<file path="src/rtl/tick_timer_scheduler_if.sv">
// rtl/tick_timer_scheduler_if.sv - command port bundle for the tick timer scheduler
interface tick_timer_scheduler_if #(
  parameter int CH_W  = 2,
  parameter int CNT_W = 8
);
  logic             cmd_valid;
  logic [1:0]       cmd_op;
  logic [CH_W-1:0]  cmd_ch;
  logic [CNT_W-1:0] cmd_load;
  logic             cmd_periodic;

  modport master (
    output cmd_valid, cmd_op, cmd_ch, cmd_load, cmd_periodic
  );

  modport slave (
    input cmd_valid, cmd_op, cmd_ch, cmd_load, cmd_periodic
  );
endinterface

</file>
<file path="src/rtl/tick_timer_scheduler.sv">
// rtl/tick_timer_scheduler.sv - N-channel countdown timers sharing one periodic tick
// A command on a channel takes priority over that channel's tick in the same cycle.
module tick_timer_scheduler #(
  parameter int N_CH  = 4,
  parameter int CH_W  = 2,
  parameter int CNT_W = 8
) (
  input  logic                 clkin,
  input  logic                 reset_n,
  input  logic                 tick,
  tick_timer_scheduler_if.slave cmd,
  input  logic [N_CH-1:0]      ack,
  input  logic [CH_W-1:0]      rd_ch,
  output logic [CNT_W-1:0]     rd_count,
  output logic [1:0]           rd_state,
  output logic [N_CH-1:0]      active,
  output logic [N_CH-1:0]      expire,
  output logic [N_CH-1:0]      pending,
  output logic                 irq,
  output logic                 cmd_err
);

  localparam logic [1:0] ST_IDLE  = 2'b00;
  localparam logic [1:0] ST_RUN   = 2'b01;
  localparam logic [1:0] ST_PAUSE = 2'b10;

  localparam logic [1:0] OP_START  = 2'b00;
  localparam logic [1:0] OP_STOP   = 2'b01;
  localparam logic [1:0] OP_PAUSE  = 2'b10;

  logic [N_CH-1:0][1:0]       state_q, state_d;
  logic [N_CH-1:0][CNT_W-1:0] cnt_q, cnt_d;
  logic [N_CH-1:0][CNT_W-1:0] load_q, load_d;
  logic [N_CH-1:0]            periodic_q, periodic_d;
  logic [N_CH-1:0]            expire_q, expire_d;
  logic [N_CH-1:0]            pending_q, pending_d;
  logic                       irq_q, irq_d;
  logic                       cmd_err_q, cmd_err_d;

  always_comb begin
    state_d    = state_q;
    cnt_d      = cnt_q;
    load_d     = load_q;
    periodic_d = periodic_q;
    expire_d   = '0;
    cmd_err_d  = cmd.cmd_valid && (32'(cmd.cmd_ch) >= N_CH);

    for (int i = 0; i < N_CH; i++) begin
      if (cmd.cmd_valid && (cmd.cmd_ch == CH_W'(i))) begin
        case (cmd.cmd_op)
          OP_START: begin
            if (cmd.cmd_load != '0) begin
              load_d[i]     = cmd.cmd_load;
              cnt_d[i]      = cmd.cmd_load;
              periodic_d[i] = cmd.cmd_periodic;
              state_d[i]    = ST_RUN;
            end else begin
              cmd_err_d = 1'b1;
            end
          end
          OP_STOP: begin
            state_d[i] = ST_IDLE;
            cnt_d[i]   = '0;
          end
          OP_PAUSE: begin
            if (state_q[i] == ST_RUN) state_d[i] = ST_PAUSE;
            else                      cmd_err_d  = 1'b1;
          end
          default: begin
            if (state_q[i] == ST_PAUSE) state_d[i] = ST_RUN;
            else                        cmd_err_d  = 1'b1;
          end
        endcase
      end else if (tick && (state_q[i] == ST_RUN)) begin
        if (cnt_q[i] > CNT_W'(1)) begin
          cnt_d[i] = cnt_q[i] - CNT_W'(1);
        end else begin
          expire_d[i] = 1'b1;
          if (periodic_q[i]) begin
            cnt_d[i] = load_q[i];
          end else begin
            cnt_d[i]   = '0;
            state_d[i] = ST_IDLE;
          end
        end
      end
    end

    // A new expiry beats a simultaneous ack so no event is ever lost.
    pending_d = (pending_q & ~ack) | expire_d;
    irq_d     = |pending_d;
  end

  always_comb begin
    rd_count = '0;
    rd_state = ST_IDLE;
    for (int i = 0; i < N_CH; i++) begin
      if (rd_ch == CH_W'(i)) begin
        rd_count = cnt_q[i];
        rd_state = state_q[i];
      end
    end
  end

  always_comb begin
    active = '0;
    for (int i = 0; i < N_CH; i++) begin
      active[i] = (state_q[i] != ST_IDLE);
    end
  end

  always_ff @(posedge clkin or negedge reset_n) begin
    if (!reset_n) begin
      state_q    <= '0;
      cnt_q      <= '0;
      load_q     <= '0;
      periodic_q <= '0;
      expire_q   <= '0;
      pending_q  <= '0;
      irq_q      <= 1'b0;
      cmd_err_q  <= 1'b0;
    end else begin
      state_q    <= state_d;
      cnt_q      <= cnt_d;
      load_q     <= load_d;
      periodic_q <= periodic_d;
      expire_q   <= expire_d;
      pending_q  <= pending_d;
      irq_q      <= irq_d;
      cmd_err_q  <= cmd_err_d;
    end
  end

  assign expire  = expire_q;
  assign pending = pending_q;
  assign irq     = irq_q;
  assign cmd_err = cmd_err_q;

endmodule
</file>
<file path="src/flat_wrapper.sv">
// flat-port wrapper written by rule: the top's interface ports become plain ports
module tick_timer_scheduler_flat 
#(
  parameter int N_CH  = 4,
  parameter int CH_W  = 2,
  parameter int CNT_W = 8
)
  (clkin, reset_n, tick, ack, rd_ch, rd_count, rd_state, active, expire, pending, irq, cmd_err, cmd_cmd_valid, cmd_cmd_op, cmd_cmd_ch, cmd_cmd_load, cmd_cmd_periodic);
  tick_timer_scheduler_if #(.CH_W(CH_W), .CNT_W(CNT_W)) cmd_i ();
  input  logic clkin;
  input  logic reset_n;
  input  logic tick;
  input  logic [N_CH-1:0] ack;
  input  logic [CH_W-1:0] rd_ch;
  output logic [CNT_W-1:0] rd_count;
  output logic [1:0] rd_state;
  output logic [N_CH-1:0] active;
  output logic [N_CH-1:0] expire;
  output logic [N_CH-1:0] pending;
  output logic irq;
  output logic cmd_err;
  input wire logic [$bits(cmd_i.cmd_valid)-1:0] cmd_cmd_valid;
  input wire logic [$bits(cmd_i.cmd_op)-1:0] cmd_cmd_op;
  input wire logic [$bits(cmd_i.cmd_ch)-1:0] cmd_cmd_ch;
  input wire logic [$bits(cmd_i.cmd_load)-1:0] cmd_cmd_load;
  input wire logic [$bits(cmd_i.cmd_periodic)-1:0] cmd_cmd_periodic;
  assign cmd_i.cmd_valid = cmd_cmd_valid;
  assign cmd_i.cmd_op = cmd_cmd_op;
  assign cmd_i.cmd_ch = cmd_cmd_ch;
  assign cmd_i.cmd_load = cmd_cmd_load;
  assign cmd_i.cmd_periodic = cmd_cmd_periodic;
  tick_timer_scheduler #(.N_CH(N_CH), .CH_W(CH_W), .CNT_W(CNT_W)) u_core (.clkin(clkin), .reset_n(reset_n), .tick(tick), .cmd(cmd_i), .ack(ack), .rd_ch(rd_ch), .rd_count(rd_count), .rd_state(rd_state), .active(active), .expire(expire), .pending(pending), .irq(irq), .cmd_err(cmd_err));
endmodule
</file>
<file path="config.mk">
export PLATFORM = asap7
export DESIGN_NAME = tick_timer_scheduler_flat
export DESIGN_NICKNAME = d
export VERILOG_FILES = /design/src/rtl/tick_timer_scheduler_if.sv /design/src/rtl/tick_timer_scheduler.sv /design/src/flat_wrapper.sv
export SDC_FILE = /design/constraint.sdc
export NUM_CORES = 1
export LEC_CHECK = 0
export BUFFER_PORTS_ARGS = -buffer_cell BUFx2_ASAP7_75t_R
export CAP_MARGIN = 20
export CORE_MARGIN = 1.5
export CORE_UTILIZATION = 66
export CORNER = WC
export DETAILED_ROUTE_END_ITERATION = 6
export GPL_TIMING_DRIVEN = 0
export HOLD_SLACK_MARGIN = 2.0
export PLACE_DENSITY_LB_ADDON = 0.15
export SLEW_MARGIN = 20
export SYNTH_ARGS = -nofsm -noshare
export SYNTH_HDL_FRONTEND = slang
export SYNTH_SLANG_ARGS = --single-unit
</file>
<file path="constraint.sdc">
# times in ps, capacitances in fF
create_clock -name clkin -period 800 [get_ports clkin]
set_clock_uncertainty 10 [all_clocks]
set_input_delay 240 -clock clkin [delete_from_list [all_inputs] [get_ports clkin]]
set_output_delay 240 -clock clkin [all_outputs]
set_load 5 [all_outputs]
</file>
==> results of run 1 <==
## sequential cells by signal, summed over array words and instances (netlist names)
register	cells
u_core.cmd_err	1
u_core.cnt_q	32
u_core.expire	4
u_core.irq	1
u_core.load_q	32
u_core.pending	4
u_core.periodic_q	4
u_core.state_q	8
## worst max-delay path, stage by stage
cell and delay [ps]:
BUFx2_ASAP7_75t_R 22, INVx1_ASAP7_75t_R 38, OA211x2_ASAP7_75t_R 76, AO21x1_ASAP7_75t_R 36, BUFx2_ASAP7_75t_R 43
## per-layer routing
metal,global-route usage,routed length (um),up-vias
M5,0.02950,58,2
M1,-,-,2479
M6,0,0,0
M3,0.2415,1005,781
M4,0.04355,380,77
M2,0.2807,625,3673
M7,0,0,-
## worst paths after layout
check | slack, ps | startpoint | cells after the start | to
worst max-delay path | 93 | rd_ch[0] | 5 | rd_count[2]
worst min-delay path | 93 | u_core.cnt_q[23] | 1 | u_core.cnt_q[23]
worst max register to register | 293 | u_core.cnt_q[2] | 6 | u_core.state_q[1]
worst min register to register | 93 | u_core.cnt_q[23] | 1 | u_core.cnt_q[23]
max in group asynchronous | 508 | reset_n | 3 | u_core.load_q[29]
min in group asynchronous | 129 | reset_n | 1 | u_core.pending[3]
## logic make-up after synthesis
family | after synthesis | share of synthesized area
flip-flops | 86 | 0.3851
AND/OR/NAND/NOR | 229 | 0.2460
other | 1 | 0.0005167
XOR/XNOR | 12 | 0.02274
buffers and inverters | 109 | 0.07802
AO/OA/AOI/OAI | 210 | 0.2677
## area by class of cell
type | instances | area (sq um)
tie | 86 | 3.762
clock inverter | 6 | 0.5395
timing repair buffer | 44 | 3.747
tap | 82 | 2.391
fill | 644 | 28.77
buffer | 50 | 3.995
clock buffer | 10 | 1.123
inverter | 59 | 2.610
multi-input combinational | 451 | 45.40
sequential | 86 | 32.60
## through the flow
| step | instances | total power, W | util | hold WS (ps) | worst slack (ps) |
|---|---|---|---|---|---|
| 6_report | 874 | 0.0004460 | 0.7698 | 92.84 | 93.09 |
| 5_1_grt | 874 | 0.0004593 | 0.7698 | 96.15 | 84.71 |
| 4_1_cts | 874 | 0.0004418 | 0.7698 | 92.44 | 92.58 |
| 3_5_place_dp | 858 | 0.0003842 | 0.7564 | 93.41 | 92.58 |
| 3_3_place_gp | 856 | 0.0003794 | 0.7510 | 92.94 | 94.32 |
| 2_1_floorplan | 732 | 0.0003479 | - | 81.63 | 130.9 |
## power breakdown
part / internal (W) / leakage [nW] / switching [W]
sequential: 0.000129 / 201 / 0.0000340
combinational: 0.000115 / 679 / 0.000107
clock: 0.0000232 / 27.9 / 0.0000367
## placed cells by master (no fill, tap or decap), types with 3 or more instances in the layout
cell type                 n
AND2x2_ASAP7_75t_R       16
AND3x1_ASAP7_75t_R       39
AND4x1_ASAP7_75t_R       21
AND5x1_ASAP7_75t_R        4
AO21x1_ASAP7_75t_R       93
AO21x2_ASAP7_75t_R        3
AO221x1_ASAP7_75t_R       4
AO22x1_ASAP7_75t_R        3
AO32x1_ASAP7_75t_R       10
AO33x2_ASAP7_75t_R        7
AOI211x1_ASAP7_75t_R      5
AOI21x1_ASAP7_75t_R      12
AOI22x1_ASAP7_75t_R       3
BUFx2_ASAP7_75t_R        75
BUFx3_ASAP7_75t_R        14
BUFx4_ASAP7_75t_R         9
DFFASRHQNx1_ASAP7_75t_R  86
INVx1_ASAP7_75t_R        57
NAND2x1_ASAP7_75t_R      46
NOR2x1_ASAP7_75t_R       59
OA211x2_ASAP7_75t_R      22
OA21x2_ASAP7_75t_R       21
OAI21x1_ASAP7_75t_R      13
OAI22x1_ASAP7_75t_R       8
OR2x2_ASAP7_75t_R         7
OR3x1_ASAP7_75t_R        23
OR4x1_ASAP7_75t_R         9
TIEHIx1_ASAP7_75t_R      86
XNOR2x2_ASAP7_75t_R       9
XOR2x2_ASAP7_75t_R        3
==> impl_metrics.toml, run 1 <==
[timing]
post-route-min-period_ps = 706.9
setup-tns-final_ps = 0
share_of_the_cycle_needed_by_the_critical_path_after_routing = 0.8836
timing.slew.headroom = 0.5185
worstMarginPinSlew_ps = 154.1
grt_setup_unrepaired = "no"
slew_violations = 0
final_setup_fails = 0
max_freq_mhz = 1415
hold_viol = 0

[detailed_routing]
antenna_violating_nets_post_route = 0
num_vias = 7012
post_drt_via_cell_ratio = 8.023
dr.pass1.iters = 4
initialDrtViolationCount = 302
detail_route.wl_per_cell_um = 2.368
drt_drc_violations_left = 0
drt_wl_total_mm = 2.070

[critical_path]
timing.critical_path.required_ps = 550
maximum_net_fanout_on_the_critical_path = 10
critical_path_class = "primary input to primary output"
startpoint_type = "primary input"
worst_setup_path_end_kind = "primary output"
critical_path_arrival_ps = 457

[clock_network]
cts_buffer_count = 9
cts_tree = "done"
clock_tree.buffer_depth = 2
clock_latency_on_the_worst_skew_pair_ps = 99
root_buffer = "BUFx4_ASAP7_75t_R"
cts_htree_levels = 3
numClockSinks = 86
cts_hold_buf = 0
cts_setup_buffers = 0
clk_transition_reported_paths_ps = 40
cts.repair.resized = 0

[die]
die-area_sq_um = 205.2
starting_utilization_of_the_core_area = 0.6776
design.core.area_sq_um = 124.9
num_rows = 41
die_height_um = 14.33
ports = 47
die_w_um = 14.33

[synthesis]
netlist.top_cell.by_area = "DFFASRHQNx1_ASAP7_75t_R"
seq_area_frac_synth = 0.3851
synth.most_common_cell = "AO21x1_ASAP7_75t_R"
syn-cell-area_sq_um = 84.65
ys_types = 40
synthesis.yosys.warnings = 1
most_used_standard_cells_in_the_synthesized_netlist = "AO21x1_ASAP7_75t_R, DFFASRHQNx1_ASAP7_75t_R, NOR2x1_ASAP7_75t_R, INVx1_ASAP7_75t_R, NAND2x1_ASAP7_75t_R"
yosys-top-cells-area = "DFFASRHQNx1_ASAP7_75t_R, AO21x1_ASAP7_75t_R, NOR2x1_ASAP7_75t_R, NAND2x1_ASAP7_75t_R, AND3x1_ASAP7_75t_R"
async_reset_ff_frac = 1.000
synth.ff_latch_count = 86
synth_largest_type_area_fraction = 0.3851
synth_flop_cell = "DFFASRHQNx1_ASAP7_75t_R"
synth_area_per_cell_sq_um = 0.1308
synthCells = 647

[global_routing]
first_global_vias = 6193
globalRouteOverflowTotal = 0
grt.total_usage = 0.1215
largest_net_degree_at_the_start_of_global_routing = 36
grt_first_pass_wirelength_mm = 3.219

[power_and_ir_drop]
vdd_ir_drop_max_uv = 4019
power.density_mw_per_mm2 = 4638
power_leakage_nw = 907.7

[finish]
postLayoutCellArea_sq_um = 96.17
fin_nets = 810
final_layout_size_suffix_gt1_frac = 0.2626
antenna-diode-count = 0
syn_to_final_growth_pct = 13.61

[place]
numPortBuffers = 42
gpl.final_weighted_congestion = 0.6865
placed_cell_area_sq_um = 94.51
hpwl_mm = 1.614

[run]
drv.max_cap_violation_count = 0

[outcome]
run_status = "finished, final reports clean"

[hold_path]
timing.hold.worst.class = "flip-flop to flip-flop"
(Power assumes the default switching activity.)
==> inputs of run 2 (changes only) <==
CORE_UTILIZATION = 35   (was 66)
==> run 2 against run 1 <==
Non-clock buffer count unchanged; die area grew 68%; global-route usage decreased by 3.9 points; first-iteration DRC count shrank 33%; sequential cell count stayed put; register-to-register slack improved by 6 ps; count of clock-buffer cells in the layout increased by 4; worst hold slack lost 1.9 ps; final cell count is 3.7% higher; sequential power about the same; via count decreased by 2.2%.
==> impl_metrics.toml, run 2 (synthesized netlist as in run 1, its figures left out) <==
[clock_network]
root_buffer = "BUFx4_ASAP7_75t_R"
cts.repair.resized = 0
cts_buffer_count = 9
clock_tree.buffer_depth = 2
clk_transition_reported_paths_ps = 37
cts_hold_buf = 0
numClockSinks = 86
cts_tree = "done"
cts_setup_buffers = 0
cts_htree_levels = 3
clock_latency_on_the_worst_skew_pair_ps = 97

[run]
drv.max_cap_violation_count = 0

[critical_path]
worst_setup_path_end_kind = "primary output"
r2r_slack_ps = 299
timing.reg2reg.worst_path_depth = 6
critPathMaxStageDelay_ps = 75
crit_path_cell_trace = "BUFx2 > INVx1 > OA211x2 > AO21x1 > BUFx2"
critical_path_class = "primary input to primary output"
maximum_net_fanout_on_the_critical_path = 10
worstReg2RegStart = "u_core.cnt_q[2]"
timing.critical_path.mode_cell = "BUFx2_ASAP7_75t_R"
worstReg2RegEnd = "u_core.state_q[1]"
worst_path_max_delay_cell = "OA211x2_ASAP7_75t_R"
timing.critical_path.required_ps = 550
critical_path_arrival_ps = 458
startpoint_type = "primary input"

[detailed_routing]
wl_m4_um = 238
initialDrtViolationCount = 203
num_vias = 6859
dr.pass1.iters = 4
detail_route.wl_per_cell_um = 2.614
drt_drc_violations_left = 0
drt_wl_total_mm = 2.368
post_drt_via_cell_ratio = 7.571
m2Wirelength_um = 958
antenna_violating_nets_post_route = 0
wl_m3_mm = 1.126

[hold_path]
hold-path-cell-count = 1
timing.hold.worst.class = "flip-flop to flip-flop"
source_of_the_worst_hold_timing_path = "u_core.cnt_q[15]"
hold_path_end = "u_core.cnt_q[15]"

[place]
gpl.final_weighted_congestion = 0.6117
hpwl_mm = 1.820
placed_cell_area_sq_um = 95.44
numPortBuffers = 42

[finish]
final_cell_mix = "AO21x1_ASAP7_75t_R, DFFASRHQNx1_ASAP7_75t_R, TIEHIx1_ASAP7_75t_R, BUFx2_ASAP7_75t_R, NOR2x1_ASAP7_75t_R"
postLayoutCellArea_sq_um = 97.22
leading_cell_type_in_the_layout_fill_and_taps_excluded = "AO21x1_ASAP7_75t_R"
final_layout_size_suffix_gt1_frac = 0.2626
antenna-diode-count = 0
reg.largest.list = "u_core.cnt_q x32, u_core.load_q x32, u_core.state_q x8"
syn_to_final_growth_pct = 14.85
fin_nets = 810
postLayoutCoreUtil = 0.4076

[timing]
worstMarginPinSlew_ps = 157.1
max_freq_mhz = 1413
grt_setup_unrepaired = "no"
slew_violations = 0
setup-tns-final_ps = 0
hold-worst-slack_ps = 90.95
post-route-min-period_ps = 707.6
final_setup_fails = 0
hold_viol = 0
share_of_the_cycle_needed_by_the_critical_path_after_routing = 0.8845
timing.slew.headroom = 0.5089

[power_and_ir_drop]
power.density_mw_per_mm2 = 4626
power_leakage_nw = 909.8
finalPower_w = 0.0004497
vdd_ir_drop_max_uv = 1322

[die]
ports = 47
num_rows = 57
die_w_um = 18.55
die_height_um = 18.55
design.core.area_sq_um = 238.5
starting_utilization_of_the_core_area = 0.3549
die-area_sq_um = 344.1

[global_routing]
largest_net_degree_at_the_start_of_global_routing = 39
first_global_vias = 6003
globalRouteOverflowTotal = 0
grt.total_usage = 0.08244
grt_first_pass_wirelength_mm = 3.513

[outcome]
run_status = "finished, final reports clean"
==> run 2: changes by cell type in the layout (fill, tap and decap cells not counted) <==
cell               previous run  this run
BUFx2_ASAP7_75t_R            75        77
INVx3_ASAP7_75t_R             2         1
INVx5_ASAP7_75t_R             1         0
INVx6_ASAP7_75t_R             1         0
BUFx8_ASAP7_75t_R             0         2
INVx4_ASAP7_75t_R             2         1
==> run 2: per-stage QoR <==
stage	cells	setup slack (ps)
detailed placement	890	93.16
CTS	906	93.28
floorplan	732	130.9
global route	906	83.24
finish	906	92.37
global placement	888	94.43
==> run 2: final cells by class <==
class	count	area, sq um
buffer	50	3.995
clock buffer	14	1.618
clock inverter	2	0.1604
fill	1230	141.3
inverter	59	2.610
multi-input combinational	451	45.40
sequential	86	32.60
tap	114	3.324
tie	86	3.762
timing repair buffer	44	3.747
==> run 2: worst max path at each step <==
stage	startpoint	to	slack (ps)	depth (start not counted)
global placement	rd_ch[1]	rd_count[6]	94	5
detailed placement	rd_ch[0]	rd_count[4]	93	5
finish	rd_ch[0]	rd_count[2]	92	5
global route	rd_ch[0]	rd_count[2]	83	5
floorplan	rd_ch[1]	rd_count[0]	131	4
CTS	rd_ch[0]	rd_count[4]	93	5
==> run 2: metal layers <==
layer	vias up	track usage	share of wire
M1	2479	-	-
M2	3896	0.2042	0.40
M3	448	0.1612	0.48
M4	32	0.01847	0.10
M5	4	0.01797	0.019
M6	0	0	0.00042
M7	-	0	0
==> run 2: power breakdown <==
group / total, W / switching [W] / internal, W
Combinational: 0.000223 / 0.000107 / 0.000115
Sequential: 0.000164 / 0.0000345 / 0.000129
Clock: 0.0000628 / 0.0000335 / 0.0000293
==> run 2: critical path, delay by kind of cell <==
kind                   cells  cell delay, ps
buffers and inverters      3             103
AO/OA/AOI/OAI              2             113
==> inputs of run 3 (changes only) <==
ABC_AREA = 1   (was not set)
TNS_END_PERCENT = 30   (was not set)
==> run 3 against run 2 <==
Total power up 22%; sequential power up 5%; synthesized area rose by 15%; sequential cell count stayed put; combinational power is 38% higher; first-iteration DRC count fell by 34%; final area up 14%.
==> impl_metrics.toml, run 3 <==
[outcome]
run_status = "finished, final reports clean"

[detailed_routing]
num_vias = 6813
detail_route.wl_per_cell_um = 2.431
post_drt_via_cell_ratio = 6.673
drt_drc_violations_left = 0
drt_wl_total_mm = 2.482
antenna_violating_nets_post_route = 0
initialDrtViolationCount = 134
dr.pass1.iters = 3

[critical_path]
timing.reg2reg.worst_path_depth = 8
maximum_net_fanout_on_the_critical_path = 10
critical_path_class = "primary input to primary output"
worst_path_dominant_cell_family = "buffers and inverters"
worstReg2RegEnd = "u_core.cnt_q[30]"
worst_path_max_delay_cell = "BUFx2_ASAP7_75t_R"
critPathMaxStageDelay_ps = 60
critical_path_arrival_ps = 531
timing.critical_path.required_ps = 550
startpoint_type = "primary input"
worst_path_buffer_plus_inverter_count = 4
r2r_slack_ps = 313
timing.critical_path.mode_cell = "BUFx2_ASAP7_75t_R"
crit_path_cell_trace = "BUFx2 > AND2x2 > BUFx2 > INVx2 > OAI22x1 > OR3x1 > BUFx2"
worstReg2RegStart = "u_core.state_q[7]"
worst_setup_path_end_kind = "primary output"

[synthesis]
synth_largest_type_area_fraction = 0.3349
most_used_standard_cells_in_the_synthesized_netlist = "NAND2x1_ASAP7_75t_R, DFFASRHQNx1_ASAP7_75t_R, OAI21x1_ASAP7_75t_R, INVx1_ASAP7_75t_R, NOR2x1_ASAP7_75t_R"
seq_area_frac_synth = 0.3349
netlist.top_cell.by_area = "DFFASRHQNx1_ASAP7_75t_R"
ys_types = 33
synth.ff_latch_count = 86
syn-cell-area_sq_um = 97.34
yosys-top-cells-area = "DFFASRHQNx1_ASAP7_75t_R, NAND2x1_ASAP7_75t_R, OAI21x1_ASAP7_75t_R, NOR2x1_ASAP7_75t_R, AOI21x1_ASAP7_75t_R"
synth.most_common_cell = "NAND2x1_ASAP7_75t_R"
synth_area_per_cell_sq_um = 0.1296
synthCells = 751
async_reset_ff_frac = 1.000
synthesis.yosys.warnings = 1
synth_flop_cell = "DFFASRHQNx1_ASAP7_75t_R"

[clock_network]
clock_tree.buffer_depth = 2
cts_buffer_count = 9
cts_hold_buf = 0
clk_transition_reported_paths_ps = 44
clock_latency_on_the_worst_skew_pair_ps = 100
cts_setup_buffers = 0
numClockSinks = 86
cts_htree_levels = 3
root_buffer = "BUFx4_ASAP7_75t_R"
cts_tree = "done"

[place]
place_ws_ps = 10.93
placed_cell_area_sq_um = 108.6
gpl.final_weighted_congestion = 0.5641
numPortBuffers = 45
placed_cells = 1005
hpwl_mm = 1.918

[timing]
post-route-min-period_ps = 781.2
final_setup_fails = 0
hold_viol = 0
setup-tns-final_ps = 0
timing.slew.headroom = 0.4942
grt_setup_unrepaired = "no"
share_of_the_cycle_needed_by_the_critical_path_after_routing = 0.9766
worstMarginPinSlew_ps = 161.8
setup_slack_ps = 18.75
slew_violations = 0
max_freq_mhz = 1280

[hold_path]
hold-path-cell-count = 1
source_of_the_worst_hold_timing_path = "u_core.pending[0]"
timing.hold.worst.class = "flip-flop to flip-flop"
hold_path_end = "u_core.pending[0]"

[finish]
final_layout_size_suffix_gt1_frac = 0.2225
syn_to_final_growth_pct = 13.42
postLayoutCellArea_sq_um = 110.4
antenna-diode-count = 0
layout.area.seq_sq_um = 32.60
final_cell_mix = "NAND2x1_ASAP7_75t_R, DFFASRHQNx1_ASAP7_75t_R, TIEHIx1_ASAP7_75t_R, OAI21x1_ASAP7_75t_R"
reg.largest.list = "u_core.cnt_q x32, u_core.load_q x32, u_core.state_q x8"
fin_nets = 917
leading_cell_type_in_the_layout_fill_and_taps_excluded = "NAND2x1_ASAP7_75t_R"
multiInputGateArea_sq_um = 56.56
fillerInstances = 1485
layoutNonFillerInstCount = 1021

[run]
drv.max_cap_violation_count = 0

[global_routing]
grt_first_pass_wirelength_mm = 3.686
grt.total_usage = 0.07809
largest_net_degree_at_the_start_of_global_routing = 33
first_global_vias = 6144
globalRouteOverflowTotal = 0

[die]
ports = 47
die_height_um = 19.68
die-area_sq_um = 387.1
die_w_um = 19.68
starting_utilization_of_the_core_area = 0.3553
num_rows = 61
design.core.area_sq_um = 273.9

[power_and_ir_drop]
power_leakage_nw = 1088
power.density_mw_per_mm2 = 4955
finalPower_w = 0.0005470
vdd_ir_drop_max_uv = 1598
-- run 3: power breakdown --
part,internal (W),switching [W]
sequential,0.000131,0.0000411
combinational,0.000129,0.000178
clock,0.0000270,0.0000391
-- run 3: timing repair --
| action | in CTS | in global routing |
|---|---|---|
| endpoints found under the hold margin | 0 | 0 |
| setup endpoints to repair | 0 | 2 |
| gates resized for setup | 0 | 1 |
-- run 3: final cells by class --
type                            instances  share of cell area
Timing Repair Buffer                   47             0.03592
Clock inverter                          5            0.004358
Inverter                               88             0.03724
Tie cell                               86             0.03407
Multi-Input combinational cell        543              0.5123
Tap cell                              122             0.03222
Clock buffer                           11             0.01202
Buffer                                 33             0.03658
Sequential cell                        86              0.2953
-- run 3: worst register-to-register path, stage by stage, from the launching register on --
cell                     delay, ps
DFFASRHQNx1_ASAP7_75t_R        126
INVx2_ASAP7_75t_R               34
NOR2x1_ASAP7_75t_R              31
NAND3x1_ASAP7_75t_R             61
INVx1_ASAP7_75t_R               39
AOI21x1_ASAP7_75t_R             64
BUFx6f_ASAP7_75t_R              59
NAND2x1_ASAP7_75t_R             22
OAI21x1_ASAP7_75t_R             13
-- run 3: cell families after synthesis --
kind of cell	count (synthesis)	synth area share
other cells	1	0.0004494
xor+xnor	13	0.02142
flops	86	0.3349
buf+inv	121	0.08358
simple gates	314	0.3111
compound gates	216	0.2485
-- run 3: metrics by stage --
step                  util  hold WS (ps)
floorplan                -         72.33
global placement    0.3939         76.48
detailed placement  0.3964         77.61
CTS                 0.4030         76.98
global route        0.4030         80.78
finish              0.4030         76.04
-- run 3: metal layers --
layer  up-vias  GRT usage  routed length, um
M7           -          0                  0
M6           0          0                  0
M5           0    0.01497                 29
M4          20    0.01727                174
M3         274     0.1419               1111
M2        3893     0.2082               1167
M1        2626          -                  -
-- run 3: how the worst max path moves through the flow --
stage | from | endpoint | cells past startpoint
after floorplan | rd_ch[0] | rd_count[3] | 5
after global placement | rd_ch[1] | rd_count[3] | 7
after detailed placement | rd_ch[0] | rd_count[3] | 7
after CTS | rd_ch[0] | rd_count[3] | 7
after global routing | rd_ch[0] | rd_count[2] | 7
final | rd_ch[1] | rd_count[3] | 7
